==> config.mk <==
export PLATFORM = ihp-sg13g2
export DESIGN_NAME = queue_cmd_frontend_flat
export DESIGN_NICKNAME = d
export VERILOG_FILES = /design/src/rtl/queue_cmd_frontend_if.sv /design/src/rtl/queue_cmd_frontend.sv /design/src/flat_wrapper.sv
export SDC_FILE = /design/constraint.sdc
export NUM_CORES = 1
export LEC_CHECK = 0
export ABC_CLOCK_PERIOD_IN_PS = 1300
export BUFFER_PORTS_ARGS = -buffer_cell sg13g2_buf_2
export CAP_MARGIN = 10
export CORE_MARGIN = 24
export CORE_UTILIZATION = 50
export CTS_CLUSTER_SIZE = 4
export DETAILED_ROUTE_END_ITERATION = 12
export PLACE_DENSITY = 0.88
export RECOVER_POWER = 50
export SLEW_MARGIN = 15
export SYNTH_ARGS = -nofsm -noshare
export SYNTH_HDL_FRONTEND = slang
export SYNTH_SLANG_ARGS = --single-unit
==> constraint.sdc <==
create_clock -name clk -period 1.3 [get_ports clk]
set_input_delay 0.13 -clock clk [delete_from_list [all_inputs] [get_ports clk]]
set_output_delay 0.13 -clock clk [all_outputs]
set_load 0.01 [all_outputs]
==> src/rtl/queue_cmd_frontend_if.sv <==
// queue_cmd_frontend_if
//   Bundles the upstream push/pop/read-response handshakes and the
//   downstream RAM-queue command port of queue_cmd_frontend.
//   slave  : the front end itself (drives ready, rd_*, q_*, count, err_sticky)
//   master : the surrounding logic (upstream requester plus the queue)
interface queue_cmd_frontend_if #(
  parameter int DATA_WIDTH = 6,
  parameter int ADDR_WIDTH = 4
);
  logic                  push_valid;
  logic [DATA_WIDTH-1:0] push_data;
  logic                  push_ready;
  logic                  pop_valid;
  logic                  pop_ready;
  logic                  rd_valid;
  logic [DATA_WIDTH-1:0] rd_data;
  logic                  q_active;
  logic                  q_cmd;
  logic [DATA_WIDTH-1:0] q_data;
  logic [DATA_WIDTH-1:0] q_data_out;
  logic                  q_underflow;
  logic                  q_overflow;
  logic [ADDR_WIDTH:0]   count;
  logic                  err_sticky;
  logic                  err_clear;

  modport slave (
    input  push_valid, push_data, pop_valid, q_data_out, q_underflow, q_overflow, err_clear,
    output push_ready, pop_ready, rd_valid, rd_data, q_active, q_cmd, q_data, count, err_sticky
  );

  modport master (
    output push_valid, push_data, pop_valid, q_data_out, q_underflow, q_overflow, err_clear,
    input  push_ready, pop_ready, rd_valid, rd_data, q_active, q_cmd, q_data, count, err_sticky
  );
endinterface

==> src/rtl/queue_cmd_frontend.sv <==
// queue_cmd_frontend
//   Turns independent push/pop valid/ready streams into single-cycle
//   active/cmd pulses for the RAM queue, spaced GAP cycles apart. A shadow
//   occupancy count prevents overflowing pushes and underflowing pops.
//   Popped words are sampled from the queue and returned on rd_valid/rd_data.
//   Queue under/overflow flags are latched into err_sticky.
// Ports
//   clk, rst_n : clock, async active-low reset
//   bus        : queue_cmd_frontend_if.slave (push/pop/rd handshakes, queue
//                command port, count, err_sticky/err_clear)
//
// state | meaning
// IDLE  | accepting one push or pop handshake
// ISSUE | q_active pulse, count updated
// WAIT  | queue settle time, pop data sampled on the last cycle
module queue_cmd_frontend #(
  parameter int DATA_WIDTH = 6,
  parameter int ADDR_WIDTH = 4,
  parameter int GAP        = 3
) (
  input logic                 clk,
  input logic                 rst_n,
  queue_cmd_frontend_if.slave bus
);

  localparam int DEPTH = 1 << ADDR_WIDTH;
  localparam int GW    = (GAP < 2) ? 1 : $clog2(GAP + 1);
  localparam logic [ADDR_WIDTH:0] DEPTH_C = (ADDR_WIDTH + 1)'(DEPTH);
  localparam logic [ADDR_WIDTH:0] ONE_C   = (ADDR_WIDTH + 1)'(1);
  localparam logic [GW-1:0]       GAP_C   = GW'(GAP);
  localparam logic [GW-1:0]       GONE_C  = GW'(1);

  localparam logic [1:0] S_IDLE  = 2'd0;
  localparam logic [1:0] S_ISSUE = 2'd1;
  localparam logic [1:0] S_WAIT  = 2'd2;

  logic [1:0]            state;
  logic                  op_push;
  logic                  last_push;
  logic                  ready_en;
  logic                  rd_valid_q;
  logic                  err_q;
  logic [DATA_WIDTH-1:0] q_data_q;
  logic [DATA_WIDTH-1:0] rd_data_q;
  logic [ADDR_WIDTH:0]   count_q;
  logic [GW-1:0]         gap_cnt;

  logic idle;
  logic push_legal;
  logic pop_legal;
  logic push_rdy;
  logic pop_rdy;
  logic push_hs;
  logic pop_hs;

  // ready_en keeps both readies low while in reset and for the release cycle
  assign idle       = (state == S_IDLE) & ready_en;
  assign push_legal = (count_q < DEPTH_C);
  assign pop_legal  = (count_q != '0);

  // Each side loses only when the other side is requesting, is legal, and
  // holds the round-robin turn; illegal sides never block the other.
  assign push_rdy = idle & push_legal & ~(bus.pop_valid & pop_legal & last_push);
  assign pop_rdy  = idle & pop_legal & ~(bus.push_valid & push_legal & ~last_push);
  assign push_hs  = bus.push_valid & push_rdy;
  assign pop_hs   = bus.pop_valid & pop_rdy;

  always_ff @(posedge clk or negedge rst_n) begin
    if (!rst_n) begin
      state      <= S_IDLE;
      op_push    <= 1'b0;
      last_push  <= 1'b0;
      ready_en   <= 1'b0;
      rd_valid_q <= 1'b0;
      q_data_q   <= '0;
      rd_data_q  <= '0;
      count_q    <= '0;
      gap_cnt    <= '0;
    end else begin
      ready_en   <= 1'b1;
      rd_valid_q <= 1'b0;
      case (state)
        S_IDLE: begin
          if (push_hs) begin
            op_push   <= 1'b1;
            last_push <= 1'b1;
            q_data_q  <= bus.push_data;
            state     <= S_ISSUE;
          end else if (pop_hs) begin
            op_push   <= 1'b0;
            last_push <= 1'b0;
            state     <= S_ISSUE;
          end
        end
        S_ISSUE: begin
          count_q <= op_push ? (count_q + ONE_C) : (count_q - ONE_C);
          gap_cnt <= GAP_C;
          state   <= S_WAIT;
        end
        S_WAIT: begin
          gap_cnt <= gap_cnt - GONE_C;
          if (gap_cnt == GONE_C) begin
            if (!op_push) begin
              rd_data_q  <= bus.q_data_out;
              rd_valid_q <= 1'b1;
            end
            state <= S_IDLE;
          end
        end
        default: state <= S_IDLE;
      endcase
    end
  end

  // set has priority over clear so an error in the clear cycle is not lost
  always_ff @(posedge clk or negedge rst_n) begin
    if (!rst_n) begin
      err_q <= 1'b0;
    end else if (bus.q_underflow | bus.q_overflow) begin
      err_q <= 1'b1;
    end else if (bus.err_clear) begin
      err_q <= 1'b0;
    end
  end

  assign bus.push_ready = push_rdy;
  assign bus.pop_ready  = pop_rdy;
  assign bus.q_active   = (state == S_ISSUE);
  assign bus.q_cmd      = (state == S_ISSUE) & op_push;
  assign bus.q_data     = q_data_q;
  assign bus.rd_valid   = rd_valid_q;
  assign bus.rd_data    = rd_data_q;
  assign bus.count      = count_q;
  assign bus.err_sticky = err_q;

endmodule

==> src/flat_wrapper.sv <==
// flat-port wrapper written by rule: the top's interface ports become plain ports
module queue_cmd_frontend_flat 
#(
  parameter int DATA_WIDTH = 6,
  parameter int ADDR_WIDTH = 4,
  parameter int GAP        = 3
)
  (clk, rst_n, bus_push_valid, bus_push_data, bus_pop_valid, bus_q_data_out, bus_q_underflow, bus_q_overflow, bus_err_clear, bus_push_ready, bus_pop_ready, bus_rd_valid, bus_rd_data, bus_q_active, bus_q_cmd, bus_q_data, bus_count, bus_err_sticky);
  queue_cmd_frontend_if #(.DATA_WIDTH(DATA_WIDTH), .ADDR_WIDTH(ADDR_WIDTH)) bus_i ();
  input logic clk;
  input logic rst_n;
  input wire logic [$bits(bus_i.push_valid)-1:0] bus_push_valid;
  input wire logic [$bits(bus_i.push_data)-1:0] bus_push_data;
  input wire logic [$bits(bus_i.pop_valid)-1:0] bus_pop_valid;
  input wire logic [$bits(bus_i.q_data_out)-1:0] bus_q_data_out;
  input wire logic [$bits(bus_i.q_underflow)-1:0] bus_q_underflow;
  input wire logic [$bits(bus_i.q_overflow)-1:0] bus_q_overflow;
  input wire logic [$bits(bus_i.err_clear)-1:0] bus_err_clear;
  output wire logic [$bits(bus_i.push_ready)-1:0] bus_push_ready;
  output wire logic [$bits(bus_i.pop_ready)-1:0] bus_pop_ready;
  output wire logic [$bits(bus_i.rd_valid)-1:0] bus_rd_valid;
  output wire logic [$bits(bus_i.rd_data)-1:0] bus_rd_data;
  output wire logic [$bits(bus_i.q_active)-1:0] bus_q_active;
  output wire logic [$bits(bus_i.q_cmd)-1:0] bus_q_cmd;
  output wire logic [$bits(bus_i.q_data)-1:0] bus_q_data;
  output wire logic [$bits(bus_i.count)-1:0] bus_count;
  output wire logic [$bits(bus_i.err_sticky)-1:0] bus_err_sticky;
  assign bus_i.push_valid = bus_push_valid;
  assign bus_i.push_data = bus_push_data;
  assign bus_i.pop_valid = bus_pop_valid;
  assign bus_i.q_data_out = bus_q_data_out;
  assign bus_i.q_underflow = bus_q_underflow;
  assign bus_i.q_overflow = bus_q_overflow;
  assign bus_i.err_clear = bus_err_clear;
  assign bus_push_ready = bus_i.push_ready;
  assign bus_pop_ready = bus_i.pop_ready;
  assign bus_rd_valid = bus_i.rd_valid;
  assign bus_rd_data = bus_i.rd_data;
  assign bus_q_active = bus_i.q_active;
  assign bus_q_cmd = bus_i.q_cmd;
  assign bus_q_data = bus_i.q_data;
  assign bus_count = bus_i.count;
  assign bus_err_sticky = bus_i.err_sticky;
  queue_cmd_frontend #(.DATA_WIDTH(DATA_WIDTH), .ADDR_WIDTH(ADDR_WIDTH), .GAP(GAP)) u_core (.clk(clk), .rst_n(rst_n), .bus(bus_i));
endmodule
Yosys cells after proc, flatten, opt, wreduce, memory -nomap -nowiden
Cells that the tools add are included.
Word-level totals
  register bits after elaboration: 25
  bits in latches: 0
  bits in writable memories: 0
  ROM bits: 0
  input port bits: 19
  output and inout port bits: 23
  logic and storage cells: 56
  memories kept: 0
Operators by class
  add/subtract/negate cells: 3
  $mul: 0
  divide/modulo/power cells: 0
  $lt $le $gt $ge: 1
  eq/ne operators: 5
  shift operators: 0
  multiplexer cells: 13
  bitwise logic cells: 16
  reduce and logical (&&, ||, !) cells: 9
Operators by type and width (number)
  $and A1 B1 Y1: 12
  $mux W1: 7
  $mux W2: 3
  $pmux W2 S3: 1
  $reduce_and A2 Y1: 3
  $reduce_bool A2 Y1: 3
  $add A5 B1 Y5 const B: 1
  $lt A5 B5 Y1 const B: 1
  $mux W5: 1
  $reduce_bool A5 Y1: 1
  $sub A5 B1 Y5 const B: 1
  $eq A2 B1 Y1 const B: 2
  $pmux W2 S2: 1
  $ne A3 B1 Y1 const B: 1
  $not A1 Y1: 3
  $reduce_and A3 Y1: 1
  $eq A2 B2 Y1 const B: 1
  $logic_not A2 Y1: 1
  $ne A2 B1 Y1 const B: 1
  $sub A2 B1 Y2 const B: 1
  $or A1 B1 Y1: 1

Logic depth before layout (Yosys ltp)
Gate-level depths: netlist of run 1.
  depth after elaboration: 9
  gate-level depth with buffers: 6
  gate-level depth less buffers: 4

Worst setup path after synthesis of run 1
No wires, ideal clock.
  path type: reg2reg
  from: reg u_core.count_q[0] (netlist: u_core.bus.count[0])
  to: reg u_core.q_data_q[0] (netlist: u_core.bus.q_data[0])
  setup time: 0.118 ns
  data arrival time: 0.967 ns
  required time: 1.182 ns
  setup slack: 0.215 ns
  stages on the path, launching flop included: 6
  buffers on the path: 1
  period minus slack after synthesis: 1.085 ns
  path through: dfrbpq_1 -> or4_1 -> and3_1 -> or3_1 -> buf_4 -> mux2_1
On the way
  longest elaborated chain between the ends: 7
  elaborated cells on any way between the ends: 9
  classes of those cells: 1 x order compare; 6 x bitwise; 2 x reduce/logical
RTL lines
  start, declared: RTL line queue_cmd_frontend.sv:45  | logic [ADDR_WIDTH:0] count_q;
  start signal, assigned: RTL line queue_cmd_frontend.sv:96  | count_q <= op_push ? (count_q + ONE_C) : (count_q - ONE_C);
  branches (longest 4 deep; another with $lt A5 B5 Y1)
  $and A1 B1 Y1 *: RTL line queue_cmd_frontend.sv:63  | assign push_rdy = idle & push_legal & ~(bus.pop_valid & pop_legal & last_push);
  $and A1 B1 Y1 *: RTL line queue_cmd_frontend.sv:65  | assign push_hs = bus.push_valid & push_rdy;
  $reduce_and A2 Y1 (no line) *
  end signal, assigned: RTL line queue_cmd_frontend.sv:87  | q_data_q <= bus.push_data;
  end, declared: RTL line queue_cmd_frontend.sv:43  | logic [DATA_WIDTH-1:0] q_data_q;
Mark *: on every way between the ends.
A chain may end at the register's enable or synchronous reset.

Worst setup path after layout of run 1
  from: reg u_core.count_q[1] (netlist: u_core.bus.count[1])
  to: out bus_push_ready
On the way
  longest elaborated chain between the ends: 5
  elaborated cells on any way between the ends: 7
  classes of those cells: 1 x order compare; 5 x bitwise; 1 x reduce/logical
RTL lines
  branches (longest 4 deep; another with $lt A5 B5 Y1)
  $and A1 B1 Y1 *: RTL line queue_cmd_frontend.sv:63
  end, declared: RTL line flat_wrapper.sv:19  | output wire logic [$bits(bus_i.push_ready)-1:0] bus_push_ready;
Marks and branches as above.

==> results of run 1 <==
==> where the power goes <==
group | internal (mW) | switching, mW
clock network | 0.0841 | 0.157
logic | 0.382 | 0.361
registers | 1.47 | 0.163
==> flip-flops by register name, summed over array words and instances, names as in the netlist <==
| signal | cells |
|---|---|
| u_core.op_push | 1 |
| u_core.bus.rd_valid | 1 |
| u_core.bus.rd_data | 6 |
| u_core.ready_en | 1 |
| u_core.gap_cnt | 2 |
| u_core.bus.err_sticky | 1 |
| u_core.bus.q_data | 6 |
| u_core.bus.count | 5 |
| u_core.state | 2 |
==> worst register-to-register path, stage by stage, from the launching register on <==
cell and delay, ns:
dfrbpq_2 0.23, or4_1 0.27, and3_1 0.13, or3_1 0.25, mux2_1 0.18
==> Yosys cell counts <==
cell | n | share of area [%]
dfrbpq_1 | 25 | 61
mux2_1 | 13 | 12
o21ai_1 | 9 | 4.1
nor2_1 | 7 | 2.5
inv_1 | 5 | 1.4
xnor2_1 | 5 | 3.6
nand2_1 | 4 | 1.4
a21oi_1 | 3 | 1.4
and2_1 | 2 | 0.90
and3_1 | 2 | 1.3
nand2b_1 | 2 | 0.90
nand3_1 | 2 | 0.90
nor3_1 | 2 | 0.90
xor2_1 | 2 | 1.4
a22oi_1 | 1 | 0.54
and4_1 | 1 | 0.72
buf_1 | 1 | 0.36
buf_2 | 1 | 0.45
buf_4 | 1 | 0.72
nor2b_1 | 1 | 0.45
nor4_1 | 1 | 0.54
nor4_2 | 1 | 1.1
or3_1 | 1 | 0.63
or4_1 | 1 | 0.72
tiehi | 1 | 0.36
==> worst max path at each step <==
stage / end / slack, ns / depth (start not counted)
after global routing: bus_push_ready / -0.004 / 4
final: bus_push_ready / 0.09 / 4
after floorplan: u_core.bus.q_data[0]$_DFFE_PN0P_ / 0.22 / 5
after detailed placement: u_core.bus.q_data[5]$_DFFE_PN0P_ / 0.12 / 4
after global placement: u_core.bus.q_data[5]$_DFFE_PN0P_ / 0.20 / 4
after CTS: bus_push_ready / 0.05 / 4
==> layer usage <==
metal   vias up  wire length (microns)  share of wire [%]  track usage (%)
Metal4        0                     84                2.1                0
Metal5        -                      0                  0                0
Metal2      378                   2040                 50             11.3
Metal1      451                      -                  -                -
Metal3       21                   1930                 48             7.95
==> what timing repair did <==
action                     CTS  global route
setup buffers                0             3
gates resized for setup      0             1
setup endpoints to repair    0             1
==> per-stage QoR <==
step           hold WS [ns]  setup TNS, ns  area (sq um)  util (%)  total power, mW
3_3_place_gp          0.278              0          2390      62.5             2.37
3_5_place_dp          0.295              0          2390      62.5             2.42
6_report             0.0764              0          2460      64.3             2.62
5_1_grt              0.0588       -0.00361          2460      64.3             2.77
4_1_cts              0.0728              0          2450      64.1             2.66
2_1_floorplan         0.211              0          2010         -             2.05
==> kinds of logic after synthesis <==
family	Yosys count
AOI/OAI and AO/OA	13
xor gates and xnor gates	7
buffers and inverters	8
DFF	25
muxes	13
other	1
and+or+nand+nor	27
==> final cells by class <==
class	instances	area (sq um)	share of cell area (%)
clock buffers	5	45.4	1.84
clock inverters	3	16.3	0.663
inverters	5	27.2	1.11
multi-input cells	60	719	29.2
flip-flops and latches	25	1230	49.8
tie cells	1	7.26	0.295
repair buffers	50	421	17.1
==> results_dict.tcl, run 1 <==
set metrics [dict create \
    hp-class "in2reg" \
    start_kind "flop" \
    synthSimpleGateAreaFrac_pct 13.0 \
    numCtsBuffers 5 \
    drv_cap 0 \
    mostFrequentLayoutCells "buf_2, dfrbpq_1, buf_1" \
    r2r_cells 4 \
    grt_max_degree 9 \
    path_clk_slew_ns 0.07 \
    synth_cell_type_count 25 \
    p_leak_nw 99.8 \
    num-nets-final 167 \
    vdd_drop_max_uv 7060 \
    dieArea_sq_um 12400 \
    crit_chain "or4_1 -> and3_1 -> nor3_1 -> buf_2" \
    worstSkewPairLatency_ns 0.21 \
    place.gp.congestion 0.548 \
    finalSetupViolCount 0 \
    drtPass1Iterations 4 \
    wl_per_cell_microns 27.2 \
    netlist_instances 94 \
    htree_levels 2 \
    fillers 194 \
    tightest_slew_ns 0.386 \
    hp-start "bus_err_clear" \
    cts_max_path_buffers 2 \
    fin_crit_sh_pct 93.2 \
    die_x_microns 111 \
    power_density_nw_per_um2 1060 \
    worstPathRequired_ns 1.17 \
    drv_fanout 0 \
    fmax_mhz 826 \
    fp-row-count 16 \
    min_to "u_core.bus.err_sticky$_DFFE_PN0P_" \
    crit_fanout 7 \
    holdPathStages 2 \
    synth_comb_area_leader "simple AND/OR/NAND/NOR gates" \
    tap_cells 0 \
    r2r-start "u_core.bus.count[1]$_DFFE_PN0P_" \
    first_iter_violations 37 \
    hold_buffers 0 \
    diodes 0 \
    ioPinCount 42 \
    slowest_stage "or4_1" \
    grt_pass1_wl_mm 6.22 \
    final_common_cell "buf_2" \
    syn_area_sq_um 2010 \
    synthesis.nets 113 \
    synthMuxAreaShare_pct 11.7 \
    relSlewSlack_pct 84.6 \
    startpoint "u_core.bus.count[1]$_DFFE_PN0P_" \
    track_usage_pct 4.71 \
    num_vias 850 \
    cts_sinks 25 \
    grt-ovfl-total 0 \
    area_delta_synth_final_pct 22.6 \
    dp_hpwl_mm 3.33 \
    setup_ws_ns 0.0889 \
    ff2ff_setup_slack_ns 0.13 \
    crit_path_end_kind "output pin" \
    initial_core_util_pct 52.4 \
    dpl.cell_count 138 \
    fin_crit_ns 1.21 \
    worst_path_dominant_cell_family "simple AND/OR/NAND/NOR gates" \
    io_buffer_count 41 \
    clockRootBuffer "buf_2" \
    synth_seq_area_share_pct 61.0 \
    synth_compound_area_share_pct 5.96 \
    outcome "completed" \
    grt_pass1_vias 911 \
    crit_type "reg2out" \
    synth-xor-area-share_pct 5.06 \
    yosysWarningCount 1 \
    die_h_microns 111 \
    routed_wl_mm 4.06 \
    drtAntennaViolNets 0 \
    r2r_end "u_core.bus.q_data[5]$_DFFE_PN0P_" \
    drc 0 \
    layout-drive-gt1-share_pct 26.2 \
    avgViaCountPerCell 5.70 \
    slew_violations 0 \
    cts_tree "done" \
    fin_worst_skew_ns 0.00360 \
    fin_cells 149 \
    avgSynthCellArea_sq_um 21.4 \
    antenna_found_initial 0 \
    critPathBufInv 1 \
    hold_viol 0 \
    cpPeakStageDelay_ns 0.27 \
    dp_slack_ns 0.115 \
    synth_seq_cells 25 \
    cp_data_arrival_time_ns 1.08 \
    core_area_sq_um 3830 \
]
No activity file was read; power rests on OpenSTA's default activity.
==> inputs of run 2 (changes only) <==
--- a/config.mk
+++ b/config.mk
@@ -14,6 +14,7 @@
 export DETAILED_ROUTE_END_ITERATION = 12
 export PLACE_DENSITY = 0.88
 export RECOVER_POWER = 50
+export REMOVE_ABC_BUFFERS = 1
 export SLEW_MARGIN = 15
 export SYNTH_ARGS = -nofsm -noshare
 export SYNTH_HDL_FRONTEND = slang
==> run 2 against run 1 <==
First-iteration DRC count increased by 81%. Cell area shrank 1.3%. Clock power increased by 2%. Via count fell by 2.7%. Core utilization shrank 0.80 points.
==> results_dict.tcl, run 2 (synthesis results as in run 1) <==
set metrics [dict create \
    cts_sinks 25 \
    relSlewSlack_pct 85.0 \
    hold_buffers 0 \
    diodes 0 \
    startpoint "u_core.bus.count[1]$_DFFE_PN0P_" \
    vdd_drop_max_uv 7920 \
    io_buffer_count 41 \
    drc 0 \
    die_h_microns 111 \
    power_density_nw_per_um2 1070 \
    drtPass1Iterations 4 \
    tightest_slew_ns 0.377 \
    ioPinCount 42 \
    grt-ovfl-total 0 \
    drv_fanout 0 \
    final_common_cell "buf_2" \
    crit_fanout 7 \
    dp_hpwl_mm 3.25 \
    numCtsBuffers 5 \
    area_delta_synth_final_pct 21.0 \
    fin_crit_ns 1.20 \
    endpoint "bus_push_ready" \
    r2r_cells 4 \
    slew_violations 0 \
    hp-class "in2reg" \
    tap_cells 0 \
    fin_crit_sh_pct 92.1 \
    place.gp.congestion 0.563 \
    die_x_microns 111 \
    setup_ws_ns 0.102 \
    finalPower_mw 2.61 \
    cts_resized 0 \
    mostFrequentLayoutCells "buf_2, dfrbpq_1, buf_1" \
    worstSkewPairLatency_ns 0.20 \
    grt_max_degree 9 \
    layout-drive-gt1-share_pct 26.2 \
    grt_pass1_vias 914 \
    antenna_found_initial 0 \
    path_clk_slew_ns 0.08 \
    r2r-start "u_core.bus.count[1]$_DFFE_PN0P_" \
    hp-start "bus_err_clear" \
    htree_levels 2 \
    fmax_mhz 835 \
    num-nets-final 163 \
    p_leak_nw 101 \
    cts_max_path_buffers 2 \
    routed_wl_mm 4.03 \
    fp-row-count 16 \
    outcome "completed" \
    initial_core_util_pct 52.4 \
    fin_worst_skew_ns 0.00861 \
    core_area_sq_um 3830 \
    ff2ff_setup_slack_ns 0.12 \
    track_usage_pct 4.73 \
    crit_type "reg2out" \
    first_iter_violations 67 \
    num_vias 827 \
    grt_pass1_wl_mm 6.20 \
    fillers 198 \
    dp_slack_ns 0.101 \
    start_kind "flop" \
    r2r_end "u_core.bus.q_data[4]$_DFFE_PN0P_" \
    crit_path_end_kind "output pin" \
    hold_viol 0 \
    drtAntennaViolNets 0 \
    dieArea_sq_um 12400 \
    fin_tns_setup_ns 0 \
    drv_cap 0 \
    worstPathRequired_ns 1.17 \
    rsz0062_at_grt "false" \
    finalSetupViolCount 0 \
    wl_per_cell_microns 27.8 \
    avgViaCountPerCell 5.70 \
    postCtsSetupBuffers 0 \
    cp_data_arrival_time_ns 1.07 \
    cts_tree "done" \
    clockRootBuffer "buf_2" \
]
[run 2: cell count changes in the layout (fill, tap and decap cells not counted)]
cell,delta
dfrbpq_2,+1
buf_1,-2
dfrbpq_1,-1
buf_2,-2
[run 2: critical path: stages, from the launching register on]
cell      delay [ns]
dfrbpq_2        0.24
or4_1           0.27
and3_1          0.13
nor3_1          0.11
buf_2           0.11
[run 2: power breakdown]
part           total, mW  internal, mW  switching, mW
combinational      0.700         0.365          0.335
sequential          1.66          1.48          0.187
clock              0.246        0.0844          0.161
[run 2: cell type report]
cell class	instances	area [sq um]	area share, %
clock buffers	5	45.4	1.87
flip-flops and latches	25	1230	50.5
tie cells	1	7.26	0.299
clock inverters	3	16.3	0.672
repair buffers	46	388	16.0
inverters	5	27.2	1.12
multi-input cells	60	719	29.6
[run 2: stage by stage]
step / cell area (sq um) / hold WS (ns) / util, % / instances
floorplan: 1980 / 0.211 / - / 91
global placement: 2390 / 0.278 / 62.3 / 137
detailed placement: 2390 / 0.282 / 62.3 / 137
CTS: 2450 / 0.0636 / 63.9 / 145
global route: 2430 / 0.0549 / 63.4 / 145
finish: 2430 / 0.0717 / 63.4 / 145
[run 2: worst min-delay path by stage]
stage / slack [ns] / cells after the start / endpoint
after floorplan: 0.21 / 1 / u_core.bus.err_sticky$_DFFE_PN0P_
after global routing: 0.05 / 2 / u_core.bus.err_sticky$_DFFE_PN0P_
after global placement: 0.28 / 2 / u_core.bus.err_sticky$_DFFE_PN0P_
after CTS: 0.06 / 2 / u_core.bus.err_sticky$_DFFE_PN0P_
after detailed placement: 0.28 / 2 / u_core.bus.err_sticky$_DFFE_PN0P_
final: 0.07 / 2 / u_core.bus.err_sticky$_DFFE_PN0P_
[run 2: routing by layer]
metal	GRT usage (%)	vias to the layer above	routed length, microns
Metal3	7.72	9	1940
Metal4	0	0	36
Metal1	-	440	-
Metal5	0	-	0
Metal2	11.6	378	2050
==> inputs of run 3 (changes only) <==
--- a/config.mk
+++ b/config.mk
@@ -5,14 +5,14 @@
 export SDC_FILE = /design/constraint.sdc
 export NUM_CORES = 1
 export LEC_CHECK = 0
-export ABC_CLOCK_PERIOD_IN_PS = 1300
 export BUFFER_PORTS_ARGS = -buffer_cell sg13g2_buf_2
 export CAP_MARGIN = 10
 export CORE_MARGIN = 24
 export CORE_UTILIZATION = 50
+export CTS_BUF_LIST = sg13g2_buf_16
 export CTS_CLUSTER_SIZE = 4
 export DETAILED_ROUTE_END_ITERATION = 12
-export PLACE_DENSITY = 0.88
+export PLACE_DENSITY = 0.91
 export RECOVER_POWER = 50
 export REMOVE_ABC_BUFFERS = 1
 export SLEW_MARGIN = 15
==> run 3 against run 2 <==
Count of clock-buffer cells in the layout unchanged. Sequential share of layout area down 3.6 points. Die area unchanged. Non-clock buffer count unchanged. Critical path type is now reg2reg.
==> results_dict.tcl, run 3 (synthesis results as in run 1) <==
set metrics [dict create \
    outcome "completed" \
    drtAntennaViolNets 0 \
    track_usage_pct 4.81 \
    fin_tns_setup_ns 0 \
    drv_fanout 0 \
    vdd_drop_max_uv 6010 \
    layout-drive-gt1-share_pct 24.8 \
    drv_cap 0 \
    fp-row-count 16 \
    num_vias 830 \
    wl_per_cell_microns 28.4 \
    drc 0 \
    fin_crit_sh_pct 91.4 \
    mostFrequentLayoutCells "buf_2, dfrbpq_1, buf_1" \
    grt_max_degree 9 \
    finalSetupViolCount 0 \
    grt_pass1_vias 836 \
    crit_fanout 7 \
    antenna_found_initial 0 \
    tightest_slew_ns 0.384 \
    clockRootBuffer "buf_16" \
    crit_type "reg2reg" \
    first_iter_violations 78 \
    worstPathRequired_ns 1.31 \
    cts_resized 0 \
    crit_path_end_kind "flop" \
    power_density_nw_per_um2 1210 \
    hp-class "in2reg" \
    fin_crit_ns 1.19 \
    place_area_sq_um 2390 \
    relSlewSlack_pct 84.7 \
    p_leak_nw 98.5 \
    htree_levels 2 \
    die_h_microns 111 \
    dieArea_sq_um 12400 \
    hold_viol 0 \
    postCtsSetupBuffers 0 \
    cp_data_arrival_time_ns 1.20 \
    stdcell_area_sq_um 2610 \
    path_clk_slew_ns 0.02 \
    fillers 167 \
    diodes 0 \
    numCtsBuffers 5 \
    worst_hold_slack_ns 0.165 \
    die_x_microns 111 \
    wl_metal3_mm 1.79 \
    grt_pass1_wl_mm 6.30 \
    core_area_sq_um 3830 \
    dp_hpwl_mm 3.29 \
    slew_violations 0 \
    avgViaCountPerCell 5.72 \
    cts_max_path_buffers 2 \
    cts_tree "done" \
    cts_sinks 25 \
    fin_worst_skew_ns 0.00131 \
    final_common_cell "buf_2" \
    drtPass1Iterations 4 \
    grt-ovfl-total 0 \
    io_buffer_count 41 \
    hold_buffers 0 \
    ioPinCount 42 \
    rsz0062_at_grt "false" \
    place.gp.congestion 0.555 \
    tap_cells 0 \
    routed_wl_mm 4.12 \
    start_kind "flop" \
    initial_core_util_pct 52.4 \
    worstSkewPairLatency_ns 0.13 \
    wl_metal2_mm 2.31 \
    fmax_mhz 841 \
    area_delta_synth_final_pct 29.9 \
    metal4_length_microns 22 \
    num-nets-final 163 \
]
-- run 3: routing by layer --
layer	vias up	part of all wire, %	track usage [%]
Metal1	441	-	-
Metal2	383	56	12.9
Metal3	6	43	7.07
Metal4	0	0.53	0
Metal5	-	0	0
-- run 3: worst paths after layout --
check	depth (start not counted)	slack (ns)	endpoint	from
min	2	0.17	u_core.bus.err_sticky$_DFFE_PN0P_	bus_err_clear
max reg2reg	4	0.11	u_core.bus.q_data[2]$_DFFE_PN0P_	u_core.bus.count[1]$_DFFE_PN0P_
max	4	0.11	u_core.bus.q_data[2]$_DFFE_PN0P_	u_core.bus.count[1]$_DFFE_PN0P_
min reg2reg	1	0.31	u_core.bus.q_data[3]$_DFFE_PN0P_	u_core.bus.q_data[3]$_DFFE_PN0P_
max in group asynchronous	2	0.77	u_core.bus.count[3]$_DFFE_PN0P_	rst_n
min in group asynchronous	1	0.24	u_core.gap_cnt[1]$_DFFE_PN0P_	rst_n
-- run 3: where the power goes --
group | total, mW | switching, mW | internal [mW]
logic | 0.727 | 0.360 | 0.367
registers | 1.65 | 0.164 | 1.48
clock network | 0.794 | 0.227 | 0.567
-- run 3: worst max-delay path, stage by stage (launching register included) --
cell      delay, ns
dfrbpq_1       0.22
or4_1          0.28
and3_1         0.14
or3_1          0.26
mux2_1         0.17
-- run 3: cell type report --
type / instances / area [sq um] / share of cell area (%)
clock buffers: 5 / 227 / 8.69
tie cells: 1 / 7.26 / 0.278
clock inverters: 3 / 16.3 / 0.626
multi-input cells: 60 / 719 / 27.5
repair buffers: 46 / 388 / 14.9
inverters: 5 / 27.2 / 1.04
flip-flops and latches: 25 / 1220 / 46.9
-- run 3: stage by stage --
stage / total power, mW / util (%) / worst slack (ns) / instances
2_1_floorplan: 2.04 / - / 0.194 / 91
3_3_place_gp: 2.37 / 62.3 / 0.197 / 137
3_5_place_dp: 2.42 / 62.3 / 0.114 / 137
4_1_cts: 3.23 / 68.6 / 0.121 / 145
5_1_grt: 3.32 / 68.1 / 0.0439 / 145
6_report: 3.17 / 68.1 / 0.111 / 145
